$ cat src/rtl/async_fifo_rtl_pkg.sv
// Shared constants and types for the async FIFO read-side streamer.
package async_fifo_rtl_pkg;
  localparam int DEF_DATA_WIDTH = 8;
  localparam int DEF_CNT_WIDTH  = 16;
  localparam int SKID_DEPTH     = 3;

  typedef logic [1:0] skid_ptr_t;

  // Circular pointer increment that wraps at SKID_DEPTH-1 rather than at 3.
  function automatic skid_ptr_t ptr_inc(input skid_ptr_t p);
    return (p == skid_ptr_t'(SKID_DEPTH - 1)) ? '0 : p + 2'd1;
  endfunction
endpackage

$ cat src/rtl/async_fifo_rd_streamer_if.sv
// FIFO read port plus the downstream valid/ready stream, seen from the streamer.
interface async_fifo_rd_streamer_if #(
  parameter int DATA_WIDTH = async_fifo_rtl_pkg::DEF_DATA_WIDTH
);
  logic                  rinc;
  logic                  rempty;
  logic [DATA_WIDTH-1:0] rdata;
  logic                  out_valid;
  logic                  out_ready;
  logic [DATA_WIDTH-1:0] out_data;

  modport master (
    output rinc, input rempty, input rdata,
    output out_valid, input out_ready, output out_data
  );
  modport slave (
    input rinc, output rempty, output rdata,
    input out_valid, output out_ready, input out_data
  );
endinterface

$ cat src/rtl/async_fifo_rd_streamer_skid_buf.sv
// Three-entry circular skid buffer; head entry is presented combinationally.
module rd_skid_buf
  import async_fifo_rtl_pkg::*;
#(
  parameter int DATA_WIDTH = DEF_DATA_WIDTH
) (
  input  logic                  clk,
  input  logic                  rst_n,
  input  logic                  push,
  input  logic [DATA_WIDTH-1:0] push_data,
  input  logic                  pop,
  output logic [DATA_WIDTH-1:0] head_data,
  output logic [1:0]            occupancy
);
  logic [DATA_WIDTH-1:0] mem [SKID_DEPTH];
  skid_ptr_t             head;
  skid_ptr_t             tail;
  logic                  pop_ok;

  // Popping an empty buffer is ignored so the pointers can never desync.
  assign pop_ok    = pop && (occupancy != 2'd0);
  assign head_data = mem[head];

  always_ff @(posedge clk or negedge rst_n) begin
    if (!rst_n) begin
      for (int i = 0; i < SKID_DEPTH; i++) mem[i] <= '0;
      head      <= '0;
      tail      <= '0;
      occupancy <= '0;
    end else begin
      if (push) begin
        mem[tail] <= push_data;
        tail      <= ptr_inc(tail);
      end
      if (pop_ok) head <= ptr_inc(head);
      case ({push, pop_ok})
        2'b10:   occupancy <= occupancy + 2'd1;
        2'b01:   occupancy <= occupancy - 2'd1;
        default: occupancy <= occupancy;
      endcase
    end
  end
endmodule

$ cat src/rtl/async_fifo_rd_streamer.sv
// Read-domain adapter: credit-limited FIFO reads into a skid buffer, out as a stream.
module async_fifo_rd_streamer
  import async_fifo_rtl_pkg::*;
#(
  parameter int DATA_WIDTH = DEF_DATA_WIDTH,
  parameter int CNT_WIDTH  = DEF_CNT_WIDTH
) (
  input  logic                          rclk,
  input  logic                          rrst_n,
  input  logic                          rd_enable,
  input  logic                          clr_count,
  async_fifo_rd_streamer_if.master      io,
  output logic [CNT_WIDTH-1:0]          words_out,
  output logic [1:0]                    occupancy
);
  logic                  inflight;
  logic [2:0]            credit_used;
  logic                  pop;
  logic [DATA_WIDTH-1:0] head_data;

  // Occupancy plus the word already requested must leave room for one more.
  assign credit_used = {1'b0, occupancy} + {2'b00, inflight};
  assign io.rinc     = rrst_n && rd_enable && !io.rempty
                       && (credit_used < 3'(SKID_DEPTH));
  assign io.out_valid = (occupancy != 2'd0);
  assign io.out_data  = head_data;
  assign pop          = io.out_valid && io.out_ready;

  always_ff @(posedge rclk or negedge rrst_n) begin
    if (!rrst_n) inflight <= 1'b0;
    else         inflight <= io.rinc;
  end

  always_ff @(posedge rclk or negedge rrst_n) begin
    if (!rrst_n)        words_out <= '0;
    else if (clr_count) words_out <= '0;
    else if (pop)       words_out <= words_out + 1'b1;
  end

  rd_skid_buf #(.DATA_WIDTH(DATA_WIDTH)) u_skid (
    .clk       (rclk),
    .rst_n     (rrst_n),
    .push      (inflight),
    .push_data (io.rdata),
    .pop       (pop),
    .head_data (head_data),
    .occupancy (occupancy)
  );
endmodule

$ cat src/flat_wrapper.sv
// flat-port wrapper written by rule: the top's interface ports become plain ports
module async_fifo_rd_streamer_flat import async_fifo_rtl_pkg::*;
#(
  parameter int DATA_WIDTH = DEF_DATA_WIDTH,
  parameter int CNT_WIDTH  = DEF_CNT_WIDTH
)
  (rclk, rrst_n, rd_enable, clr_count, words_out, occupancy, io_rinc, io_rempty, io_rdata, io_out_valid, io_out_ready, io_out_data);
  async_fifo_rd_streamer_if #(.DATA_WIDTH(DATA_WIDTH)) io_i ();
  input  logic rclk;
  input  logic rrst_n;
  input  logic rd_enable;
  input  logic clr_count;
  output logic [CNT_WIDTH-1:0] words_out;
  output logic [1:0] occupancy;
  output wire logic [$bits(io_i.rinc)-1:0] io_rinc;
  input wire logic [$bits(io_i.rempty)-1:0] io_rempty;
  input wire logic [$bits(io_i.rdata)-1:0] io_rdata;
  output wire logic [$bits(io_i.out_valid)-1:0] io_out_valid;
  input wire logic [$bits(io_i.out_ready)-1:0] io_out_ready;
  output wire logic [$bits(io_i.out_data)-1:0] io_out_data;
  assign io_rinc = io_i.rinc;
  assign io_i.rempty = io_rempty;
  assign io_i.rdata = io_rdata;
  assign io_out_valid = io_i.out_valid;
  assign io_i.out_ready = io_out_ready;
  assign io_out_data = io_i.out_data;
  async_fifo_rd_streamer #(.DATA_WIDTH(DATA_WIDTH), .CNT_WIDTH(CNT_WIDTH)) u_core (.rclk(rclk), .rrst_n(rrst_n), .rd_enable(rd_enable), .clr_count(clr_count), .io(io_i), .words_out(words_out), .occupancy(occupancy));
endmodule
$ cat config.mk
export PLATFORM = asap7
export DESIGN_NAME = async_fifo_rd_streamer_flat
export DESIGN_NICKNAME = d
export VERILOG_FILES = /design/src/rtl/async_fifo_rtl_pkg.sv /design/src/rtl/async_fifo_rd_streamer_if.sv /design/src/rtl/async_fifo_rd_streamer_skid_buf.sv /design/src/rtl/async_fifo_rd_streamer.sv /design/src/flat_wrapper.sv
export SDC_FILE = /design/constraint.sdc
export NUM_CORES = 1
export LEC_CHECK = 0
export BUFFER_PORTS_ARGS = -buffer_cell BUFx2_ASAP7_75t_R
export CORE_ASPECT_RATIO = 0.7
export CORE_MARGIN = 2.5
export CORE_UTILIZATION = 46
export CORNER = WC
export DETAILED_ROUTE_END_ITERATION = 12
export PLACE_DENSITY_LB_ADDON = 0.15
export REMOVE_ABC_BUFFERS = 1
export SYNTH_ARGS = -nofsm -noshare
export SYNTH_HDL_FRONTEND = slang
export SYNTH_SLANG_ARGS = --single-unit
$ cat constraint.sdc
# times in ps, capacitances in fF
create_clock -name rclk -period 510 [get_ports rclk]
set_input_delay 102 -clock rclk [delete_from_list [all_inputs] [get_ports rclk]]
set_output_delay 102 -clock rclk [all_outputs]
set_load 1 [all_outputs]
==> run_results.csv, run 1 <==
group,metric,value,unit
outcome,status,"completed",
power_and_ir_drop,p_leak,400,nW
sta,max-slew-margin-rel,29.8,%
sta,skew,8.23,ps
worst_setup_path,crit_chain,"INVx1 > OR3x1 > OAI21x1 > BUFx2",
worst_setup_path,crit_arrival,384,ps
clock_network,cts_sinks,47,
routing,drtIter0Drc,57,
yosys,yosys.area.top_type,"DFFASRHQNx1",
power_and_ir_drop,power_density,6930,mW/mm^2
clock_network,numCtsBuffers,5,
yosys,yosys_warnings,1,
clock_network,cts_setup_buffers,0,
worst_setup_path,path_max_fanout,15,
yosys,synth_top_area_share,48.9,%
floorplanning,die_w,15.6,um
clock_network,cts_buffer_depth,2,
place,io_buffers,41,
place,place_area,42.2,um^2
floorplanning,num_rows,26,
routing,wirelength,734,um
clock_network,path_clk_slew,62,ps
global_route,grt_pass1_vias,2263,
floorplanning,dieArea,195,um^2
floorplanning,core,74.3,um^2
global_route,grt_max_degree,48,
clock_network,cts_tree,"done",
sta,hold_violations,0,
finish,fillers,431,
routing,drc,0,
floorplanning,pin_count,42,
routing,vias,2562,
routing,via_per_inst,6.57,
finish,fin_nets,351,
sta,fin_tns_setup,0,ps
yosys,avgSynthCellArea,0.145,um^2
yosys,synth_cell_type_count,33,
finish,n_antenna_cell,0,
sta,grt_setup_unrepaired,"false",
yosys,yosys_register_bits,47,
global_route,grt_use_total,4.58,%
worst_hold_path,hp-class,"input pin to flop",
worst_setup_path,critPathLaunchType,"flop",
sta,worstMarginPinSlew,225,ps
worst_setup_path,required,408,ps
worst_setup_path,crit_path_end_kind,"output pin",
yosys,synthesis.area,36.5,um^2
place,finalWeightedCongestion,0.559,
finish,drive_gt1_share,26.0,%
power_and_ir_drop,ir_drop,2.94,mV
sta,timing.final.crit_period,486,ps
clock_network,cts_hold_buf,0,
sta,max_freq,2.06,GHz
job,drv_cap,0,
routing,wl_per_cell,1.88,um
global_route,grt_pass1_wl,1160,um
routing,dr.pass1.iters,3,
sta,fin_crit_sh,95.3,%
clock_network,root_buffer,"BUFx2",
routing,ant_nets,0,
yosys,yosysSeqAreaShare,48.9,%
worst_setup_path,path_delay_family,"buffers and inverters",
sta,drv_slew,0,
worst_setup_path,crit_slowest_cell,"DFFASRHQNx1",
clock_network,clkLatencyLatePin,81,ps
finish,area_growth,17.8,%
clock_network,h-tree-depth,2,
worst_setup_path,critPathKind,"flop to output pin",
clock_network,post_cts_resized,0,
sta,setup_viol,0,
floorplanning,initial_core_util,49.1,%
global_route,gr-total-overflow,0,
finish,final_area,42.9,um^2
yosys,netlist_instances,252,
floorplanning,die_h,12.4,um
place,hpwl,547,um
worst_setup_path,crit_buf_inv,2,
yosys,ys_top_cells_by_area,"DFFASRHQNx1 49%, AO21x1 9.4%, NOR2x1 7.4%, INVx1 3.2%, OR3x1 3.1%",
worst_setup_path,slowest_delay,104,ps
finish,utilization,57.8,%
-- metrics by stage --
step / total power [mW] / cells / setup slack [ps] / hold WS, ps
floorplan: 0.219 / 281 / 109 / 73.8
CTS: 0.300 / 390 / 21.3 / 31.7
finish: 0.297 / 390 / 24.0 / 35.1
detailed placement: 0.256 / 382 / 113 / 96.6
global placement: 0.255 / 382 / 118 / 95.5
global route: 0.311 / 390 / 4.56 / 27.3
-- layer usage --
layer	wire [um]	up-vias	GRT usage (%)	share of wire, %
M2	300	1421	10.9	41
M1	-	977	-	-
M7	0	-	0	0
M6	0	0	0	0
M5	26	0	1.20	3.5
M3	331	132	8.18	45
M4	76	32	2.11	10
-- flip-flops by register name, indices dropped and copies added (netlist names) --
signal / flops
u_core.inflight: 1
u_core.u_skid.occupancy: 2
u_core.u_skid.head: 2
u_core.words_out: 16
u_core.u_skid.tail: 2
u_core.u_skid.mem: 24
-- cell families (layout without fill, tap and decap cells) --
family                    Yosys count  count (layout)  synth area share (%)
DFF                                47              47                  48.9
and+or+nand+nor                    93              93                  24.6
xor gates and xnor gates            4               4                  1.76
AOI/OAI and AO/OA                  63              63                  17.5
buffers and inverters              44              84                  7.16
other                               1              47                 0.120
-- synthesized netlist by cell type --
cell type / count
TIEHIx1: 1
OR5x1: 2
NAND2x1: 4
NAND2x2: 2
OA21x2: 1
AND5x1: 5
BUFx2: 12
AND4x1: 1
AO32x1: 2
AND5x2: 1
OR3x1: 13
AND3x1: 10
INVx1: 27
NOR2x1: 31
AOI21x1: 3
AO31x2: 1
OAI21x1: 9
AND2x2: 10
AOI221x1: 1
BUFx6f: 2
AND4x2: 3
AO21x1: 39
AOI211x1: 1
OR4x1: 7
OA211x2: 1
DFFASRHQNx1: 47
OR4x2: 1
NOR3x1: 1
OR2x2: 2
XOR2x2: 1
BUFx3: 3
AO21x2: 5
XNOR2x2: 3
-- worst register-to-register path, stage by stage (launching register included) --
cell and delay [ps]:
DFFASRHQNx1 150, NAND2x2 67, AO21x1 72, AND5x1 71
AO21x2 27
-- cells in the final DEF, fill, tap and decap left out --
master       netlist  routed
AO21x1            39      39
AND2x2            10      10
AND3x1            10      10
OAI21x1            9       9
NAND2x2            2       2
OR2x2              2       2
OA211x2            1       1
OR5x1              2       2
NOR2x1            31      31
BUFx2             12      54
XNOR2x2            3       3
BUFx8              0       2
BUFx3              3       1
XOR2x2             1       1
INVx1             27      27
NOR3x1             1       1
OR4x2              1       1
TIEHIx1            1      47
AND5x1             5       5
AOI211x1           1       1
AOI21x1            3       3
OR3x1             13      13
OA21x2             1       1
AND5x2             1       1
AOI221x1           1       1
DFFASRHQNx1       47      47
AND4x1             1       1
OR4x1              7       7
AND4x2             3       3
AO31x2             1       1
NAND2x1            4       4
AO21x2             5       5
AO32x1             2       2
-- worst paths after layout --
path                       slack (ps)  cells past startpoint               endpoint                  startpoint
setup / recovery                   24                      4         io_out_data[4]       u_core.u_skid.head[1]
hold / removal                     35                      2        u_core.inflight                   rd_enable
setup reg to reg                   99                      4   u_core.words_out[10]  u_core.u_skid.occupancy[0]
hold reg to reg                    95                      1    u_core.words_out[5]         u_core.words_out[5]
max in group asynchronous         374                      2  u_core.u_skid.mem[17]                      rrst_n
min in group asynchronous          70                      2    u_core.words_out[1]                      rrst_n
-- report_power, final --
group / leakage (nW) / switching [mW] / internal, mW
clock: 12.3 / 0.0258 / 0.0197
sequential: 97.7 / 0.0203 / 0.102
combinational: 290 / 0.0602 / 0.0688
-- final cells by class --
class | count | area, um^2 | share of cell area [%]
clock buffers | 8 | 0.787 | 1.83
inverters | 27 | 1.18 | 2.75
tie cells | 47 | 2.06 | 4.79
well taps | 52 | 1.52 | 3.53
multi-input cells | 160 | 16.0 | 37.2
flip-flops and latches | 47 | 17.8 | 41.5
repair buffers | 49 | 3.59 | 8.35
(Power assumes the default switching activity.)
==> run 2, diff against run 1 <==
RECOVER_POWER = 50   (was not set)
==> run_results.csv, run 2 (synthesis results as in run 1) <==
group,metric,value,unit
finish,final_cell_mix,"55 x BUFx2, 47 x DFFASRHQNx1, 47 x TIEHIx1",
job,drv_cap,0,
worst_setup_path,path_delay_family,"buffers and inverters",
global_route,gr-total-overflow,0,
floorplanning,die_h,12.4,um
floorplanning,initial_core_util,49.1,%
clock_network,cts_setup_buffers,0,
place,dp_cells,382,
sta,timing.final.crit_period,487,ps
outcome,status,"finished with violations",
floorplanning,die_w,15.6,um
sta,drv_slew,46,
finish,largest_register_ff_count,24,
sta,setup_viol,0,
worst_hold_path,min_from,"rd_enable",
worst_setup_path,path_max_fanout,15,
global_route,grt_pass1_vias,2263,
worst_setup_path,reg2reg_slack,80,ps
floorplanning,num_rows,26,
place,finalWeightedCongestion,0.559,
power_and_ir_drop,power_density,6920,mW/mm^2
power_and_ir_drop,p_leak,398,nW
clock_network,h-tree-depth,2,
worst_hold_path,hp-class,"input pin to flop",
clock_network,clkLatencyLatePin,81,ps
worst_setup_path,required,408,ps
clock_network,path_clk_slew,62,ps
routing,via_per_inst,6.49,
finish,utilization,57.6,%
sta,hold_violations,0,
routing,drtIter0Drc,59,
routing,drc,0,
routing,wirelength,734,um
power_and_ir_drop,ir_drop,2.94,mV
worst_setup_path,crit_arrival,385,ps
clock_network,cts_hold_buf,0,
worst_setup_path,slowest_delay,104,ps
finish,multiInputGateArea,15.9,um^2
worst_setup_path,critPathKind,"flop to output pin",
worst_setup_path,rr_endpoint,"u_core.words_out[14]",
routing,wl_per_cell,1.88,um
sta,max_freq,2.05,GHz
finish,top_regs,"u_core.u_skid.mem: 24 flops, u_core.words_out: 16 flops",
finish,instances_no_fill,390,
sta,max-slew-margin-rel,-1.75,%
sta,grt_setup_unrepaired,"false",
sta,worst_slack,23.1,ps
place,pre_cts_slack,113,ps
sta,fin_tns_setup,0,ps
sta,worstMarginPinSlew,326,ps
global_route,grt_use_total,4.58,%
clock_network,root_buffer,"BUFx2",
worst_hold_path,holdPathEnd,"u_core.inflight",
routing,vias,2530,
finish,regArea,17.8,um^2
worst_setup_path,crit_slowest_cell,"DFFASRHQNx1",
clock_network,post_cts_resized,0,
worst_setup_path,worstRegToRegCells,4,
finish,regMostFlops,"u_core.u_skid.mem",
floorplanning,dieArea,195,um^2
place,io_buffers,41,
finish,final_common_cell,"BUFx2",
clock_network,numCtsBuffers,5,
finish,n_antenna_cell,0,
worst_setup_path,rr_startpoint,"u_core.u_skid.occupancy[0]",
sta,skew,8.12,ps
global_route,grt_max_degree,48,
finish,fin_nets,351,
floorplanning,core,74.3,um^2
place,hpwl,547,um
floorplanning,pin_count,42,
sta,timing.hold.ws,35.9,ps
finish,area_growth,17.4,%
clock_network,cts_sinks,47,
routing,ant_nets,0,
worst_setup_path,crit_path_end_kind,"output pin",
finish,fillers,432,
global_route,grt_pass1_wl,1160,um
worst_setup_path,crit_chain,"INVx1 > OR3x1 > OAI21x1 > BUFx2",
clock_network,cts_buffer_depth,2,
outcome,violations,"slew limit",
sta,fin_crit_sh,95.5,%
clock_network,cts_tree,"done",
worst_setup_path,critPathLaunchType,"flop",
finish,drive_gt1_share,25.4,%
routing,dr.pass1.iters,3,
worst_hold_path,min_path_cells,2,
worst_setup_path,crit_buf_inv,2,
-- run 2: cell count changes in the layout (fill, tap and decap cells not counted) --
cell,previous run,this run
NAND2x2,2,0
BUFx3,1,0
NAND2x1,4,6
BUFx2,54,55
-- run 2: per-layer routing --
layer,wire (um),GRT usage [%],vias up
M1,-,-,977
M2,306,10.9,1390
M3,327,8.18,131
M4,74,2.11,32
M5,26,1.20,0
M6,0,0,0
M7,0,0,-
-- run 2: area by class of cell --
cell class / count / share of cell area (%)
flip-flops and latches: 47 / 41.6
clock buffers: 8 / 1.84
well taps: 52 / 3.54
inverters: 27 / 2.76
tie cells: 47 / 4.80
multi-input cells: 160 / 37.1
repair buffers: 49 / 8.34
-- run 2: through the flow --
step / instance area [um^2] / power (mW)
final: 42.8 / 0.296
after global routing: 42.8 / 0.310
after CTS: 42.9 / 0.300
after detailed placement: 42.2 / 0.256
after global placement: 42.2 / 0.255
after floorplan: 37.0 / 0.219
-- run 2: worst max path at each step --
stage               slack (ps)  cells past startpoint              endpoint                        from
floorplan                  109                      3        io_out_data[6]       u_core.u_skid.head[1]
global placement           118                      4  u_core.words_out[13]  u_core.u_skid.occupancy[0]
detailed placement         113                      4  u_core.words_out[13]  u_core.u_skid.occupancy[0]
CTS                         21                      4        io_out_data[6]       u_core.u_skid.head[1]
global route                 5                      4        io_out_data[2]       u_core.u_skid.head[1]
finish                      23                      4        io_out_data[4]       u_core.u_skid.head[1]
-- run 2: where the power goes --
part           internal, mW  total, mW  switching, mW
Clock                0.0197     0.0454         0.0257
Sequential            0.102      0.122         0.0199
Combinational        0.0683      0.128         0.0598
==> run 3, diff against run 2 <==
clock period = 570 ps   (was 510 ps; I/O delays follow)
==> run_results.csv, run 3 (synthesis results as in run 1) <==
group,metric,value,unit
outcome,status,"completed",
clock_network,cts_buffer_depth,2,
sta,max-slew-margin-rel,28.4,%
worst_setup_path,crit_arrival,393,ps
worst_setup_path,worstRegToRegCells,4,
clock_network,cts_sinks,47,
place,finalWeightedCongestion,0.543,
global_route,grt_util_m4,2.13,%
routing,drtIter0Drc,66,
clock_network,root_buffer,"BUFx2",
finish,instances_no_fill,387,
sta,timing.hold.ws,29.5,ps
global_route,grt_util_m3,8.55,%
sta,fin_crit_sh,89.0,%
worst_setup_path,reg2reg_slack,135,ps
clock_network,clkLatencyLatePin,84,ps
routing,drc,0,
sta,fin_tns_setup,0,ps
worst_setup_path,crit_path_end_kind,"output pin",
finish,n_antenna_cell,0,
routing,dr.pass1.iters,2,
clock_network,h-tree-depth,2,
power_and_ir_drop,p_int,0.162,mW
finish,fin_nets,348,
clock_network,path_clk_slew,66,ps
place,io_buffers,41,
power_and_ir_drop,p_seq_share,43.0,%
global_route,grt_use_total,4.69,%
finish,utilization,57.0,%
floorplanning,initial_core_util,49.1,%
worst_setup_path,critPathKind,"flop to output pin",
routing,vias,2599,
sta,worstMarginPinSlew,229,ps
routing,via_per_inst,6.72,
finish,largest_register_ff_count,24,
sta,drv_slew,0,
global_route,grt_busiest_layer,"M2",
global_route,grt_pass1_wl,1190,um
sta,timing.final.crit_period,507,ps
clock_network,cts_setup_buffers,0,
clock_network,cts_hold_buf,0,
place,hpwl,565,um
power_and_ir_drop,clkPwrFrac,13.1,%
worst_setup_path,rr_endpoint,"u_core.words_out[9]",
power_and_ir_drop,power_density,6100,mW/mm^2
power_and_ir_drop,power,0.258,mW
worst_setup_path,critPathLaunchType,"flop",
sta,grt_setup_unrepaired,"false",
sta,setup_viol,0,
routing,wl_per_cell,1.95,um
routing,wirelength,754,um
floorplanning,num_rows,26,
power_and_ir_drop,p_leak,387,nW
place,dp_cells,379,
clock_network,numCtsBuffers,5,
sta,worst_slack,63.0,ps
sta,hold_violations,0,
routing,ant_nets,0,
power_and_ir_drop,p_sw,0.0959,mW
global_route,use_m2,10.7,%
place,place_area,41.9,um^2
finish,final_cell_mix,"52 x BUFx2, 47 x DFFASRHQNx1, 47 x TIEHIx1",
finish,regMostFlops,"u_core.u_skid.mem",
sta,max_freq,1.97,GHz
floorplanning,die_h,12.4,um
clock_network,cts_tree,"done",
clock_network,post_cts_resized,0,
worst_setup_path,required,456,ps
worst_setup_path,path_max_fanout,15,
power_and_ir_drop,p_sw_share,37.1,%
floorplanning,die_w,15.6,um
global_route,grt_max_degree,32,
worst_hold_path,hp-class,"input pin to asynchronous set/reset pin",
finish,final_area,42.4,um^2
finish,area_growth,16.2,%
place,pre_cts_slack,166,ps
sta,skew,9.76,ps
power_and_ir_drop,ir_drop,2.67,mV
power_and_ir_drop,p_comb_share,43.9,%
global_route,grt_pass1_vias,2329,
worst_setup_path,rr_startpoint,"u_core.u_skid.occupancy[1]",
floorplanning,core,74.3,um^2
job,drv_cap,0,
global_route,gr-total-overflow,0,
floorplanning,pin_count,42,
floorplanning,dieArea,195,um^2
finish,final_common_cell,"BUFx2",
finish,drive_gt1_share,24.8,%
finish,top_regs,"u_core.u_skid.mem: 24 flops, u_core.words_out: 16 flops",
==> run 3: cell count changes in the layout (fill, tap and decap cells not counted), sizes merged <==
cell	change
INV	+2
BUF	-5
==> run 3: per-layer routing <==
layer / vias up / wire (um)
M1: 971 / -
M2: 1427 / 295
M3: 166 / 337
M4: 35 / 86
M5: 0 / 35
M6: 0 / 0
M7: - / 0
==> run 3: power groups by stage <==
stage / sequential [mW] / combinational (mW) / clock (mW)
2_1_floorplan: 0.112 / 0.0834 / 0
3_3_place_gp: 0.113 / 0.114 / 0
3_5_place_dp: 0.113 / 0.116 / 0
4_1_cts: 0.112 / 0.116 / 0.0345
5_1_grt: 0.113 / 0.121 / 0.0369
6_report: 0.111 / 0.113 / 0.0339
==> run 3: how the worst max path moves through the flow <==
| stage | depth (start not counted) | from | slack, ps | end |
|---|---|---|---|---|
| 2_1_floorplan | 3 | u_core.u_skid.head[1] | 157 | io_out_data[6] |
| 4_1_cts | 4 | u_core.u_skid.head[1] | 61 | io_out_data[6] |
| 6_report | 4 | u_core.u_skid.head[1] | 63 | io_out_data[3] |
| 3_3_place_gp | 4 | u_core.u_skid.occupancy[0] | 168 | u_core.words_out[10] |
| 5_1_grt | 4 | u_core.u_skid.head[1] | 39 | io_out_data[6] |
| 3_5_place_dp | 4 | u_core.u_skid.occupancy[0] | 166 | u_core.words_out[9] |
==> run 3: layout make-up <==
type | count | area (um^2)
Clock inverter | 2 | 0.146
Clock buffer | 6 | 0.437
Fill cell | 443 | 31.9
Sequential cell | 47 | 17.8
Timing Repair Buffer | 46 | 3.35
Inverter | 27 | 1.18
Tie cell | 47 | 2.06
Multi-Input combinational cell | 160 | 15.9
Tap cell | 52 | 1.52
==> run 3: critical path, stage by stage (launching register included) <==
cell	delay (ps)
DFFASRHQNx1	106
INVx1	90
OR3x1	59
OAI21x1	18
BUFx2	33
